==> config.mk <==
export PLATFORM = asap7
export DESIGN_NAME = mioc_gate_test_seq
export DESIGN_NICKNAME = d
export VERILOG_FILES = /design/src/rtl/mioc_gate_test_seq.sv
export SDC_FILE = /design/constraint.sdc
export NUM_CORES = 1
export LEC_CHECK = 0
export ABC_CLOCK_PERIOD_IN_PS = 970
export BUFFER_PORTS_ARGS = -buffer_cell BUFx2_ASAP7_75t_R
export CAP_MARGIN = 5
export CORE_MARGIN = 1
export CORE_UTILIZATION = 65
export CORNER = TC
export DETAILED_ROUTE_END_ITERATION = 6
export PLACE_DENSITY_LB_ADDON = 0.25
export SYNTH_ARGS = -nofsm -noshare
export SYNTH_HDL_FRONTEND = slang
export SYNTH_SLANG_ARGS = --single-unit
==> constraint.sdc <==
# times in ps, capacitances in fF
create_clock -name clk -period 970 [get_ports clk]
set_input_delay 194 -clock clk [delete_from_list [all_inputs] [get_ports clk]]
set_output_delay 194 -clock clk [all_outputs]
set_load 10 [all_outputs]
==> src/rtl/mioc_gate_test_seq.sv <==
`default_nettype none
// ============================================================================
//  Module   : mioc_gate_test_seq
//  Purpose  : Pattern sequencer that drives a gate-under-test (in1/in2),
//             waits a settle time, samples z and scores it against the table.
//  Option   : MIOC_SEQ_STOP_ON_FAIL_EN - end the run at the first mismatch.
//  Revision : 1.0 - initial release
// ============================================================================
module mioc_gate_test_seq #(
    parameter int DEPTH  = 16,
    parameter int AW     = 4,
    parameter int SETTLE = 4
) (
    input  logic          clk,
    input  logic          rst,
    input  logic          wr_en,
    input  logic [AW-1:0] wr_addr,
    input  logic [2:0]    wr_data,
    input  logic [AW:0]   num_pat,
    input  logic          start,
    output logic          in1,
    output logic          in2,
    input  logic          z,
    output logic          busy,
    output logic          done,
    output logic [AW:0]   err_cnt,
    output logic          fail,
    output logic [AW-1:0] first_fail_idx,
    output logic          sample_valid,
    output logic          sample_z
);

    localparam logic [2:0] c_s_idle   = 3'd0;
    localparam logic [2:0] c_s_apply  = 3'd1;
    localparam logic [2:0] c_s_settle = 3'd2;
    localparam logic [2:0] c_s_sample = 3'd3;
    localparam logic [2:0] c_s_done   = 3'd4;

    localparam logic [AW:0]   c_depth   = DEPTH[AW:0];
    localparam logic [AW:0]   c_cnt_one = {{AW{1'b0}}, 1'b1};
    localparam logic [AW-1:0] c_idx_one = {{(AW-1){1'b0}}, 1'b1};
    localparam logic [7:0]    c_settle  = SETTLE[7:0];

    logic [2:0]    r_table [DEPTH];
    logic [2:0]    r_state;
    logic [AW-1:0] r_idx;
    logic [AW:0]   r_count;
    logic [7:0]    r_settle_cnt;

    logic [AW:0]   w_clamped;
    logic          w_mismatch;
    logic          w_last;
    logic          w_stop;

    assign w_clamped  = (num_pat > c_depth) ? c_depth : num_pat;
    assign w_mismatch = (z != r_table[r_idx][2]);
    assign w_last     = ({1'b0, r_idx} == (r_count - c_cnt_one));
`ifdef MIOC_SEQ_STOP_ON_FAIL_EN
    assign w_stop     = w_last | w_mismatch;
`else
    assign w_stop     = w_last;
`endif
    assign busy       = (r_state != c_s_idle);

    // The table is deliberately not reset so it survives an aborted run.
    always_ff @(posedge clk) begin
        if (wr_en && (r_state == c_s_idle)) begin
            r_table[wr_addr] <= wr_data;
        end
    end

    always_ff @(posedge clk or posedge rst) begin
        if (rst) begin
            r_state        <= c_s_idle;
            r_idx          <= '0;
            r_count        <= '0;
            r_settle_cnt   <= '0;
            in1            <= 1'b0;
            in2            <= 1'b0;
            done           <= 1'b0;
            err_cnt        <= '0;
            fail           <= 1'b0;
            first_fail_idx <= '0;
            sample_valid   <= 1'b0;
            sample_z       <= 1'b0;
        end else begin
            sample_valid <= 1'b0;
            case (r_state)
                c_s_idle: begin
                    if (start) begin
                        r_idx          <= '0;
                        err_cnt        <= '0;
                        fail           <= 1'b0;
                        first_fail_idx <= '0;
                        done           <= 1'b0;
                        r_count        <= w_clamped;
                        r_state        <= (w_clamped != '0) ? c_s_apply : c_s_done;
                    end
                end
                c_s_apply: begin
                    in1          <= r_table[r_idx][1];
                    in2          <= r_table[r_idx][0];
                    r_settle_cnt <= c_settle;
                    r_state      <= c_s_settle;
                end
                c_s_settle: begin
                    // SETTLE >= 1, so the counter is never entered at zero.
                    r_settle_cnt <= r_settle_cnt - 8'd1;
                    if (r_settle_cnt == 8'd1) begin
                        r_state <= c_s_sample;
                    end
                end
                c_s_sample: begin
                    sample_z     <= z;
                    sample_valid <= 1'b1;
                    if (w_mismatch) begin
                        if (err_cnt != '1) begin
                            err_cnt <= err_cnt + c_cnt_one;
                        end
                        if (!fail) begin
                            fail           <= 1'b1;
                            first_fail_idx <= r_idx;
                        end
                    end
                    if (w_stop) begin
                        r_state <= c_s_done;
                    end else begin
                        r_idx   <= r_idx + c_idx_one;
                        r_state <= c_s_apply;
                    end
                end
                c_s_done: begin
                    done    <= 1'b1;
                    r_state <= c_s_idle;
                end
                default: begin
                    r_state <= c_s_idle;
                end
            endcase
        end
    end

endmodule
`default_nettype wire
Word-level counts from Yosys, hierarchy flattened

Memory sizes are Yosys's and may differ from the RTL's.
Cells that the tools add are included.

Bits in read-only memories: 0
Output and inout bits: 16
Word-level logic and storage cells: 70
Bits of input ports: 17
Bits in registers: 35
RAM bits: 48
Bits in latches: 0
Memories kept: 1

Div/mod/pow operators: 0
Reduce and logical (&&, ||, !) cells: 14
Bitwise operators: 0
Muxes and demuxes: 24
Shift-type cells: 0
Add/sub/neg operators: 4
Order comparisons: 1
Equality and inequality tests: 14
$mul: 0

Memory list:

| name    | depth | width | read ports | clocked after memory_dff | write ports | RTL line | RTL |
|---|---|---|---|---|---|---|---|
| r_table | 16    | 3     | 1          | 0                        | 1           | 44       | `logic [2:0] r_table [DEPTH];` |

Operator list:

| cell                                             | number |
|---|---|
| 2-to-1 mux 5 bit                                 | 4 |
| 2-to-1 mux 4 bit                                 | 4 |
| case mux 4 bit (2 select lines)                  | 2 |
| case mux 8 bit (2 select lines)                  | 1 |
| 2-to-1 mux 3 bit                                 | 4 |
| inequality test 2 bit, second input constant     | 6 |
| case mux 3 bit (4 select lines)                  | 1 |
| case mux 5 bit (2 select lines)                  | 1 |
| == test 8 x 1 -> 1 bit, second input constant    | 1 |
| AND reduction 4 bit                              | 2 |
| subtractor 8 x 1 -> 8 bit, second input constant | 1 |
| == test 3 x 2 -> 1 bit, second input constant    | 2 |
| AND reduction 2 bit                              | 3 |
| AND reduction 3 bit                              | 2 |
| nonzero test 2 bit                               | 3 |
| adder 5 x 1 -> 5 bit, second input constant      | 1 |
| == test 4 x 5 -> 1 bit                           | 1 |
| > comparator 5 bit, second input constant        | 1 |
| 2-to-1 mux 1 bit                                 | 5 |
| inequality test 5 bit, second input constant     | 1 |
| nonzero test 5 bit                               | 1 |
| subtractor 5 x 1 -> 5 bit, second input constant | 1 |
| adder 4 x 1 -> 4 bit, second input constant      | 1 |
| case mux 1 bit (2 select lines)                  | 2 |
| other kinds (6)                                  | 6 |

Logic depth before layout (Yosys ltp)

Gate-level depths: netlist of the first run.

Depth after elaboration: 6
Mapped depth: 10

Least setup slack after synthesis of the first run

OpenSTA, ideal clock, no wires.

Path type: input port to flip-flop
Start point: in wr_en
End point: mem r_table[14][0]
Setup slack: 603.9 ps
Arrival time: 347.0 ps
Cell stages on the path: 4
Setup time: 19.0 ps
Data required time: 951.0 ps
Cells stage by stage: AND4x1 AND3x1 AND3x1 OA21x2

Cells in the longest elaborated chain, start to end: 3

Ends and longest elaborated chain:

| item                                   | RTL line | RTL |
|---|---|---|
| start: declaration                     | 16       | `input logic wr_en,` |
| logical AND 1 bit                      | 67       | `if (wr_en && (r_state == c_s_idle)) begin` |
| 2-to-1 mux 1 bit                       | 67       |  |
| 2-to-1 mux 1 bit (not written as such) | 68       | `r_table[wr_addr] <= wr_data;` |
| end: declaration                       | 44       |  |

No other way between the ends.

Worst setup path after layout of the first run

Start point: reg r_idx[0]
End point: reg first_fail_idx[2]

Cells in the longest elaborated chain, start to end: 4

Ends and longest elaborated chain:

| item                                   | RTL line | RTL |
|---|---|---|
| start: declaration                     | 46       | `logic [AW-1:0] r_idx;` |
| start signal: assignment               | 128      | `r_idx <= r_idx + c_idx_one;` |
| memory read (16 x 3 bit)               | -        |  |
| inequality test 1 bit                  | 56       | `assign w_mismatch = (z != r_table[r_idx][2]);` |
| inequality test 2 bit (no source line) | -        |  |
| AND reduction 4 bit (no source line)   | -        |  |
| end signal: assignment                 | 122      | `first_fail_idx <= r_idx;` |
| end: declaration                       | 28       | `output logic [AW-1:0] first_fail_idx,` |

No other way between the ends.
A chain may end at the register's enable or synchronous reset.

==> results of run 1 <==
[stage by stage]
step | power [W] | worst slack (ps) | utilization
2_1_floorplan | 0.0004260 | 603.9 | -
3_3_place_gp | 0.0004411 | 479.9 | 0.7143
3_5_place_dp | 0.0004449 | 473.3 | 0.7143
4_1_cts | 0.0004983 | 462.7 | 0.7302
5_1_grt | 0.0005150 | 442.1 | 0.7302
6_report | 0.0004988 | 455.1 | 0.7302
[cell usage in the layout, fill, tap and decap left out]
cell type    Yosys  routed
AO21x1          65      65
INVx1           59      59
DFFHQNx1        48      48
NOR2x1          45      45
BUFx2           17      42
NAND2x1         35      35
DFFASRHQNx1     35      35
TIEHIx1          1      35
AND3x1          25      25
AND2x2          25      25
OA21x2          21      21
OR3x1           20      20
OA211x2         18      18
OAI21x1          9       9
OR2x2            8       8
AND4x1           8       8
OAI22x1          6       6
INVx3            1       5
AOI21x1          5       5
AOI22x1          3       3
XNOR2x2          3       3
OA33x2           2       2
AOI211x1         2       2
BUFx3            1       2
NOR3x1           1       1
AO221x1          1       1
OR5x1            1       1
AO32x1           1       1
XOR2x2           1       1
AND5x1           1       1
NAND3x1          1       1
BUFx24           0       1
[cell families (layout without fill, tap and decap cells)]
kind of cell / after synthesis / count (layout) / synth area share
compound gates: 133 / 133 / 0.2227
buf+inv: 83 / 109 / 0.07990
other cells: 1 / 35 / 0.0007070
simple gates: 170 / 170 / 0.2456
xor+xnor: 4 / 4 / 0.01037
flops: 83 / 83 / 0.4407
[power breakdown]
part	internal, W	total, W	switching (W)
logic	0.000112	0.000226	0.000113
registers	0.000170	0.000217	0.0000464
clock network	0.0000222	0.0000567	0.0000344
[synthesized netlist by cell type (3+ instances only)]
master	number	area, um^2
AND4x1	8	0.8165
AOI21x1	5	0.5832
DFFASRHQNx1	35	13.27
OR3x1	20	1.750
INVx1	59	2.581
OAI21x1	9	1.050
DFFHQNx1	48	14.00
NAND2x1	35	3.062
NOR2x1	45	3.937
BUFx6f	3	0.4374
OA211x2	18	2.100
BUFx2	17	1.239
XNOR2x2	3	0.4811
AND2x2	25	2.187
AND3x1	25	2.187
AOI22x1	3	0.4374
OA21x2	21	2.143
AO21x1	65	5.686
OR2x2	8	0.6998
OAI22x1	6	0.8748
[worst max-delay path by stage]
| stage | startpoint | endpoint | slack [ps] | cells after the start |
|---|---|---|---|---|
| 2_1_floorplan | wr_en | r_table[14][0] | 604 | 4 |
| 5_1_grt | r_idx[0] | first_fail_idx[2] | 442 | 7 |
| 6_report | r_idx[0] | first_fail_idx[2] | 455 | 7 |
| 3_5_place_dp | r_idx[0] | first_fail_idx[1] | 473 | 7 |
| 4_1_cts | r_idx[0] | first_fail_idx[2] | 463 | 7 |
| 3_3_place_gp | r_idx[0] | first_fail_idx[1] | 480 | 7 |
[area by class of cell]
class,instances,area (um^2),area share
multi-input cells,307,29.61,0.4415
repair buffers,34,2.508,0.03739
inverters,60,2.654,0.03957
clock buffers,11,1.166,0.01739
tie cells,35,1.531,0.02283
clock inverters,4,0.2916,0.004348
flip-flops and latches,83,27.26,0.4065
well taps,70,2.041,0.03043
[metal layers]
metal / routed length [um] / part of all wire / vias to the layer above / track usage
M7: 0 / 0 / - / 0
M6: 0 / 0 / 0 / 0
M5: 25 / 0.023 / 0 / 0.02874
M4: 90 / 0.084 / 33 / 0.01783
M3: 541 / 0.51 / 233 / 0.1991
M2: 411 / 0.38 / 2312 / 0.2276
M1: - / - / 1658 / -
[registers in the layout, indices dropped and copies added (netlist names), 3 cells and up]
register / cells
r_settle_cnt: 8
r_count: 5
first_fail_idx: 4
r_idx: 4
r_table: 48
r_state: 3
err_cnt: 5
==> results.md, run 1 <==
- I/O pin cnt: 33
- Final instance area: 67.07 um^2
- Kind of cell adding the most delay to the critical path: simple AND/OR/NAND/NOR gates
- CTS Root Cell: BUFx2
- Worst Setup End Kind: flop
- Clock Skews: 7.346 ps
- CP Max Fanout: 27
- Critical path class: reg2reg
- Fin crit share: 0.5308
- Via count: 4236
- Post-CTS Repair Setup Buffers: 0
- Worst-skew pair later-pin latency: 68 ps
- Worst flop-to-flop path startpoint: r_idx[0]
- Placed Instance Area: 65.61 um^2
- Drt wl/cell: 1.768 um
- Fraction of layout cells with a size suffix above 1: 0.2397
- Clk buf depth: 2
- Critical R2R Capture: first_fail_idx[2]
- Hold Path Cell Cnt: 1
- RSZ-0062 raised after global routing: false
- Pre-antenna DRT Iters: 4
- TritonCTS Buffers: 9
- Vias in the first global route: 3806
- Arr. time, crit path: 559 ps
- Die width: 11.76 um
- Synth Register Bits: 83
- Hold/Removal Path Class: reg2reg
- Worst VDD drop: 2546 uV
- Worst Path Required: 1014 ps
- Hpwl dp: 762.2 um
- CTS hold repair buffers: 0
- Synth unique cells: 33
- Synth warn: 1
- Post-Route WL: 1068 um
- Max_cap viols: 0
- # setup viols final: 0
- R2R depth: 7
- Die area: 138.2 um^2
- Average cell area after synthesis: 0.1305 um^2
- Core Region: 91.85 um^2
- DP Cell Count: 589
- Main synth FF type: DFFHQNx1
- Hold_sp: fail
- Die height: 11.76 um
- Max-slew headroom: 0.3119
- Share of flip-flops with an asynchronous set or reset: 0.4217
- Post-synthesis cell count: 474
- Crit-path max cell delay: 154 ps
- H-tree depth: 3
- I/O Buffers: 32
- Slowest-stage cell, CP: DFFASRHQNx1
- Initial Utilization: 0.6735
- Fin nets: 547
- WHS Endpoint: fail
- TritonCTS clock tree: built
- Via density: 7.013
- Hold slack final: 56.22 ps
- DR DRC count: 0
- Pwr dens: 7437 nW/um^2
- Diode count: 0
- Site Rows: 35
- Finished Layout Cells: 604
- Fin. Hold Viols: 0
- Min Tclk post-route: 514.9 ps
- Slew of the pin with the lowest slew margin: 220.2 ps
- Drt initial violations: 101
- CP Cell Sequence: INVx1, OR2x2, OA33x2, AND3x1, OR3x1, OR2x2, OAI22x1
- Mapped cell area: 61.86 um^2
- Clk pin slew, worst setup/hold paths: 38 ps
- CTS resizes: 0
- Achievable Freq: 1.942 GHz
- Final ANT Viol Nets: 0
- CP most frequent cell: OR2x2
- Slew Viols, Final: 0
- Outcome: finished, final reports clean
- Pin count of the biggest net entering global routing: 38
- Synth-to-layout area growth: 8.414%
- GRT overflow: 0
- Critical path buffers and inverters: 1
- Sink Count: 83
- Global Route Usage Sum: 0.09695
- Seq/Total Area, Yosys: 0.4407
- First-pass GRT wire length: 1738 um
- Leak: 48.99 nW
- Fillers: 488
- Flop2flop setup slack: 455 ps
- CP Launch Type: flop
- RePlAce Congestion: 0.5528
- TNS Setup: 0 ps
No activity file was read; power rests on OpenSTA's default activity.
==> run 2, diff against run 1 <==
--- a/config.mk
+++ b/config.mk
@@ -5,11 +5,11 @@
 export SDC_FILE = /design/constraint.sdc
 export NUM_CORES = 1
 export LEC_CHECK = 0
-export ABC_CLOCK_PERIOD_IN_PS = 970
+export ABC_CLOCK_PERIOD_IN_PS = 500
 export BUFFER_PORTS_ARGS = -buffer_cell BUFx2_ASAP7_75t_R
 export CAP_MARGIN = 5
 export CORE_MARGIN = 1
-export CORE_UTILIZATION = 65
+export CORE_UTILIZATION = 60
 export CORNER = TC
 export DETAILED_ROUTE_END_ITERATION = 6
 export PLACE_DENSITY_LB_ADDON = 0.25
==> constraint.sdc (replaced) <==
# times in ps, capacitances in fF
create_clock -name clk -period 500 [get_ports clk]
set_input_delay 100 -clock clk [delete_from_list [all_inputs] [get_ports clk]]
set_output_delay 100 -clock clk [all_outputs]
set_load 10 [all_outputs]
==> run 2 against run 1 <==
  * Clock skew shrank 1.2 ps
  * Critical path type unchanged
  * Highest routed layer unchanged
  * Wire length grew 0.66%
  * Hold slack lost 0.15 ps
  * Sequential share of layout area shrank 0.11 points
  * Power grew 93%
  * Via count shrank 1.7%
  * Combinational power grew 96%
  * Flip-flop and latch count is the same
  * Clock-buffer cell count is the same
==> results.md, run 2 (synthesis gave the netlist of run 1 again) <==
- M4 wire len: 83 um (-7.8%)
- Hpwl dp: 788.9 um (+3.5%)
- Post-Route WL: 1075 um (+0.66%)
- CTS Root Cell: BUFx2
- Slowest-stage cell, CP: DFFASRHQNx1
- Drt initial violations: 95 (-5.9%)
- Fillers: 553 (+13%)
- Pwr dens: 14310 nW/um^2 (+92%)
- # setup viols final: 0 (unchanged)
- Arr. time, crit path: 456 ps (-103 ps)
- Highest metal used: M5
- H-tree depth: 3 (unchanged)
- Clk pin slew, worst setup/hold paths: 41 ps (+2 ps)
- Post-CTS Repair Setup Buffers: 0 (unchanged)
- Min Tclk post-route: 404.5 ps (-110.4 ps)
- Clk buf depth: 2 (unchanged)
- Worst VDD drop: 5432 uV (+110%)
- DR DRC count: 0 (unchanged)
- Drt wl/cell: 1.759 um (-0.50%)
- Die height: 12.15 um (+3.4%)
- Fin nets: 549 (+0.37%)
- Fraction of layout cells with a size suffix above 1: 0.2439 (+0.004247)
- Core Region: 100.9 um^2 (+9.8%)
- Pre-antenna DRT Iters: 4 (unchanged)
- TritonCTS clock tree: built
- Routed length on M3: 520 um (-3.9%)
- CP Launch Type: flop
- Placed Instance Area: 65.90 um^2 (+0.44%)
- Max_cap viols: 0 (unchanged)
- Hold/Removal Path Class: reg2reg
- Initial Utilization: 0.6132 (-0.06025)
- Clock Skews: 6.172 ps (-1.174 ps)
- Worst Setup End Kind: flop
- Leading cell type in the layout, fill and taps excluded: AO21x1
- RePlAce Congestion: 0.5518 (-0.18%)
- CP Cell Sequence: INVx1, OR2x2, OA33x2, AND3x1, OR3x1, OR2x2, OAI22x1
- Pin count of the biggest net entering global routing: 36 (-5.3%)
- Commonest non-fill, non-tap cells in the layout: AO21x1, INVx1, DFFHQNx1
- Sink Count: 83 (unchanged)
- CTS resizes: 0 (unchanged)
- Worst Path Required: 552 ps (-463 ps)
- DRT M2 WL: 450 um (+9.5%)
- CP Max Fanout: 15 (-44%)
- Fin crit share: 0.8090 (+0.2782)
- Vias in the first global route: 3828 (+0.58%)
- Slew Viols, Final: 0 (unchanged)
- Fin. Hold Viols: 0 (unchanged)
- TritonCTS Buffers: 9 (unchanged)
- I/O pin cnt: 33 (unchanged)
- Critical path class: reg2reg
- Max FFs per register: 48 (unchanged)
- Achievable Freq: 2.472 GHz (+27%)
- Outcome: finished, final reports clean
- RSZ-0062 raised after global routing: false
- Diode count: 0 (unchanged)
- Largest registers: r_table x48, r_settle_cnt x8
- Final instance area: 67.24 um^2 (+0.26%)
- Synth-to-layout area growth: 8.697%
- Die width: 12.15 um (+3.4%)
- CTS hold repair buffers: 0 (unchanged)
- Slew of the pin with the lowest slew margin: 148.6 ps (-71.57 ps)
- Max-slew headroom: 0.5355 (+0.2237)
- Via density: 6.813 (-2.8%)
- Kind of cell adding the most delay to the critical path: simple AND/OR/NAND/NOR gates
- Most flop-heavy register: r_table
- Site Rows: 37 (+5.7%)
- CP most frequent cell: OR2x2
- Worst-skew pair later-pin latency: 67 ps (about the same)
- Global Route Usage Sum: 0.09325 (-0.003694)
- TNS Setup: 0 ps (unchanged)
- I/O Buffers: 32 (unchanged)
- GRT overflow: 0 (unchanged)
- Via count: 4163 (-1.7%)
- Final ANT Viol Nets: 0 (unchanged)
- Crit-path max cell delay: 96 ps (-58 ps)
- First-pass GRT wire length: 1809 um (+4.1%)
- Leak: 49.00 nW (about the same)
- Critical path buffers and inverters: 1 (unchanged)
- Die area: 147.7 um^2 (+6.9%)
[run 2: stage by stage]
stage / worst slack, ps / hold slack, ps / utilization / power, W / instances
4_1_cts: 96.15 / 56.28 / 0.6666 / 0.0009634 / 611
2_1_floorplan: 162.5 / 54.84 / - / 0.0008265 / 508
6_report: 95.48 / 56.07 / 0.6666 / 0.0009623 / 611
3_3_place_gp: 106.3 / 57.41 / 0.6533 / 0.0008611 / 595
5_1_grt: 82.17 / 52.28 / 0.6666 / 0.0009977 / 611
3_5_place_dp: 97.45 / 58.14 / 0.6533 / 0.0008677 / 595
[run 2: worst reg2reg max path: cells and delay by family, from the launching register on]
family,cells,stage delay (ps)
buffers and inverters,1,67
DFF,1,96
AOI/OAI and AO/OA,2,59
and+or+nand+nor,4,167
[run 2: final timing paths]
kind	startpoint	end	slack, ps	depth (start not counted)
max in group asynchronous	rst	r_idx[3]	404	3
min in group asynchronous	rst	r_idx[1]	64	3
setup / recovery	r_idx[0]	first_fail_idx[3]	95	7
setup reg to reg	r_idx[0]	first_fail_idx[3]	95	7
hold / removal	first_fail_idx[1]	first_fail_idx[1]	56	1
hold reg to reg	first_fail_idx[1]	first_fail_idx[1]	56	1
[run 2: layout make-up]
class,count,area [um^2],share of cell area
inverters,60,2.654,0.03946
flip-flops and latches,83,27.26,0.4055
clock inverters,5,0.3645,0.005421
tie cells,35,1.531,0.02277
repair buffers,36,2.683,0.03990
multi-input cells,307,29.61,0.4404
clock buffers,11,0.9769,0.01453
well taps,74,2.158,0.03209
[run 2: power by group]
part	switching [W]	internal, W	leakage (nW)	total (W)
clock	0.0000671	0.0000342	1.44	0.000101
sequential	0.0000877	0.000330	16.5	0.000418
combinational	0.000224	0.000219	31.1	0.000443
[run 2: layer usage]
layer / global-route usage / vias to the layer above
M3: 0.1863 / 181
M5: 0.02474 / 0
M1: - / 1663
M6: 0 / 0
M4: 0.02257 / 27
M7: 0 / -
M2: 0.2231 / 2292
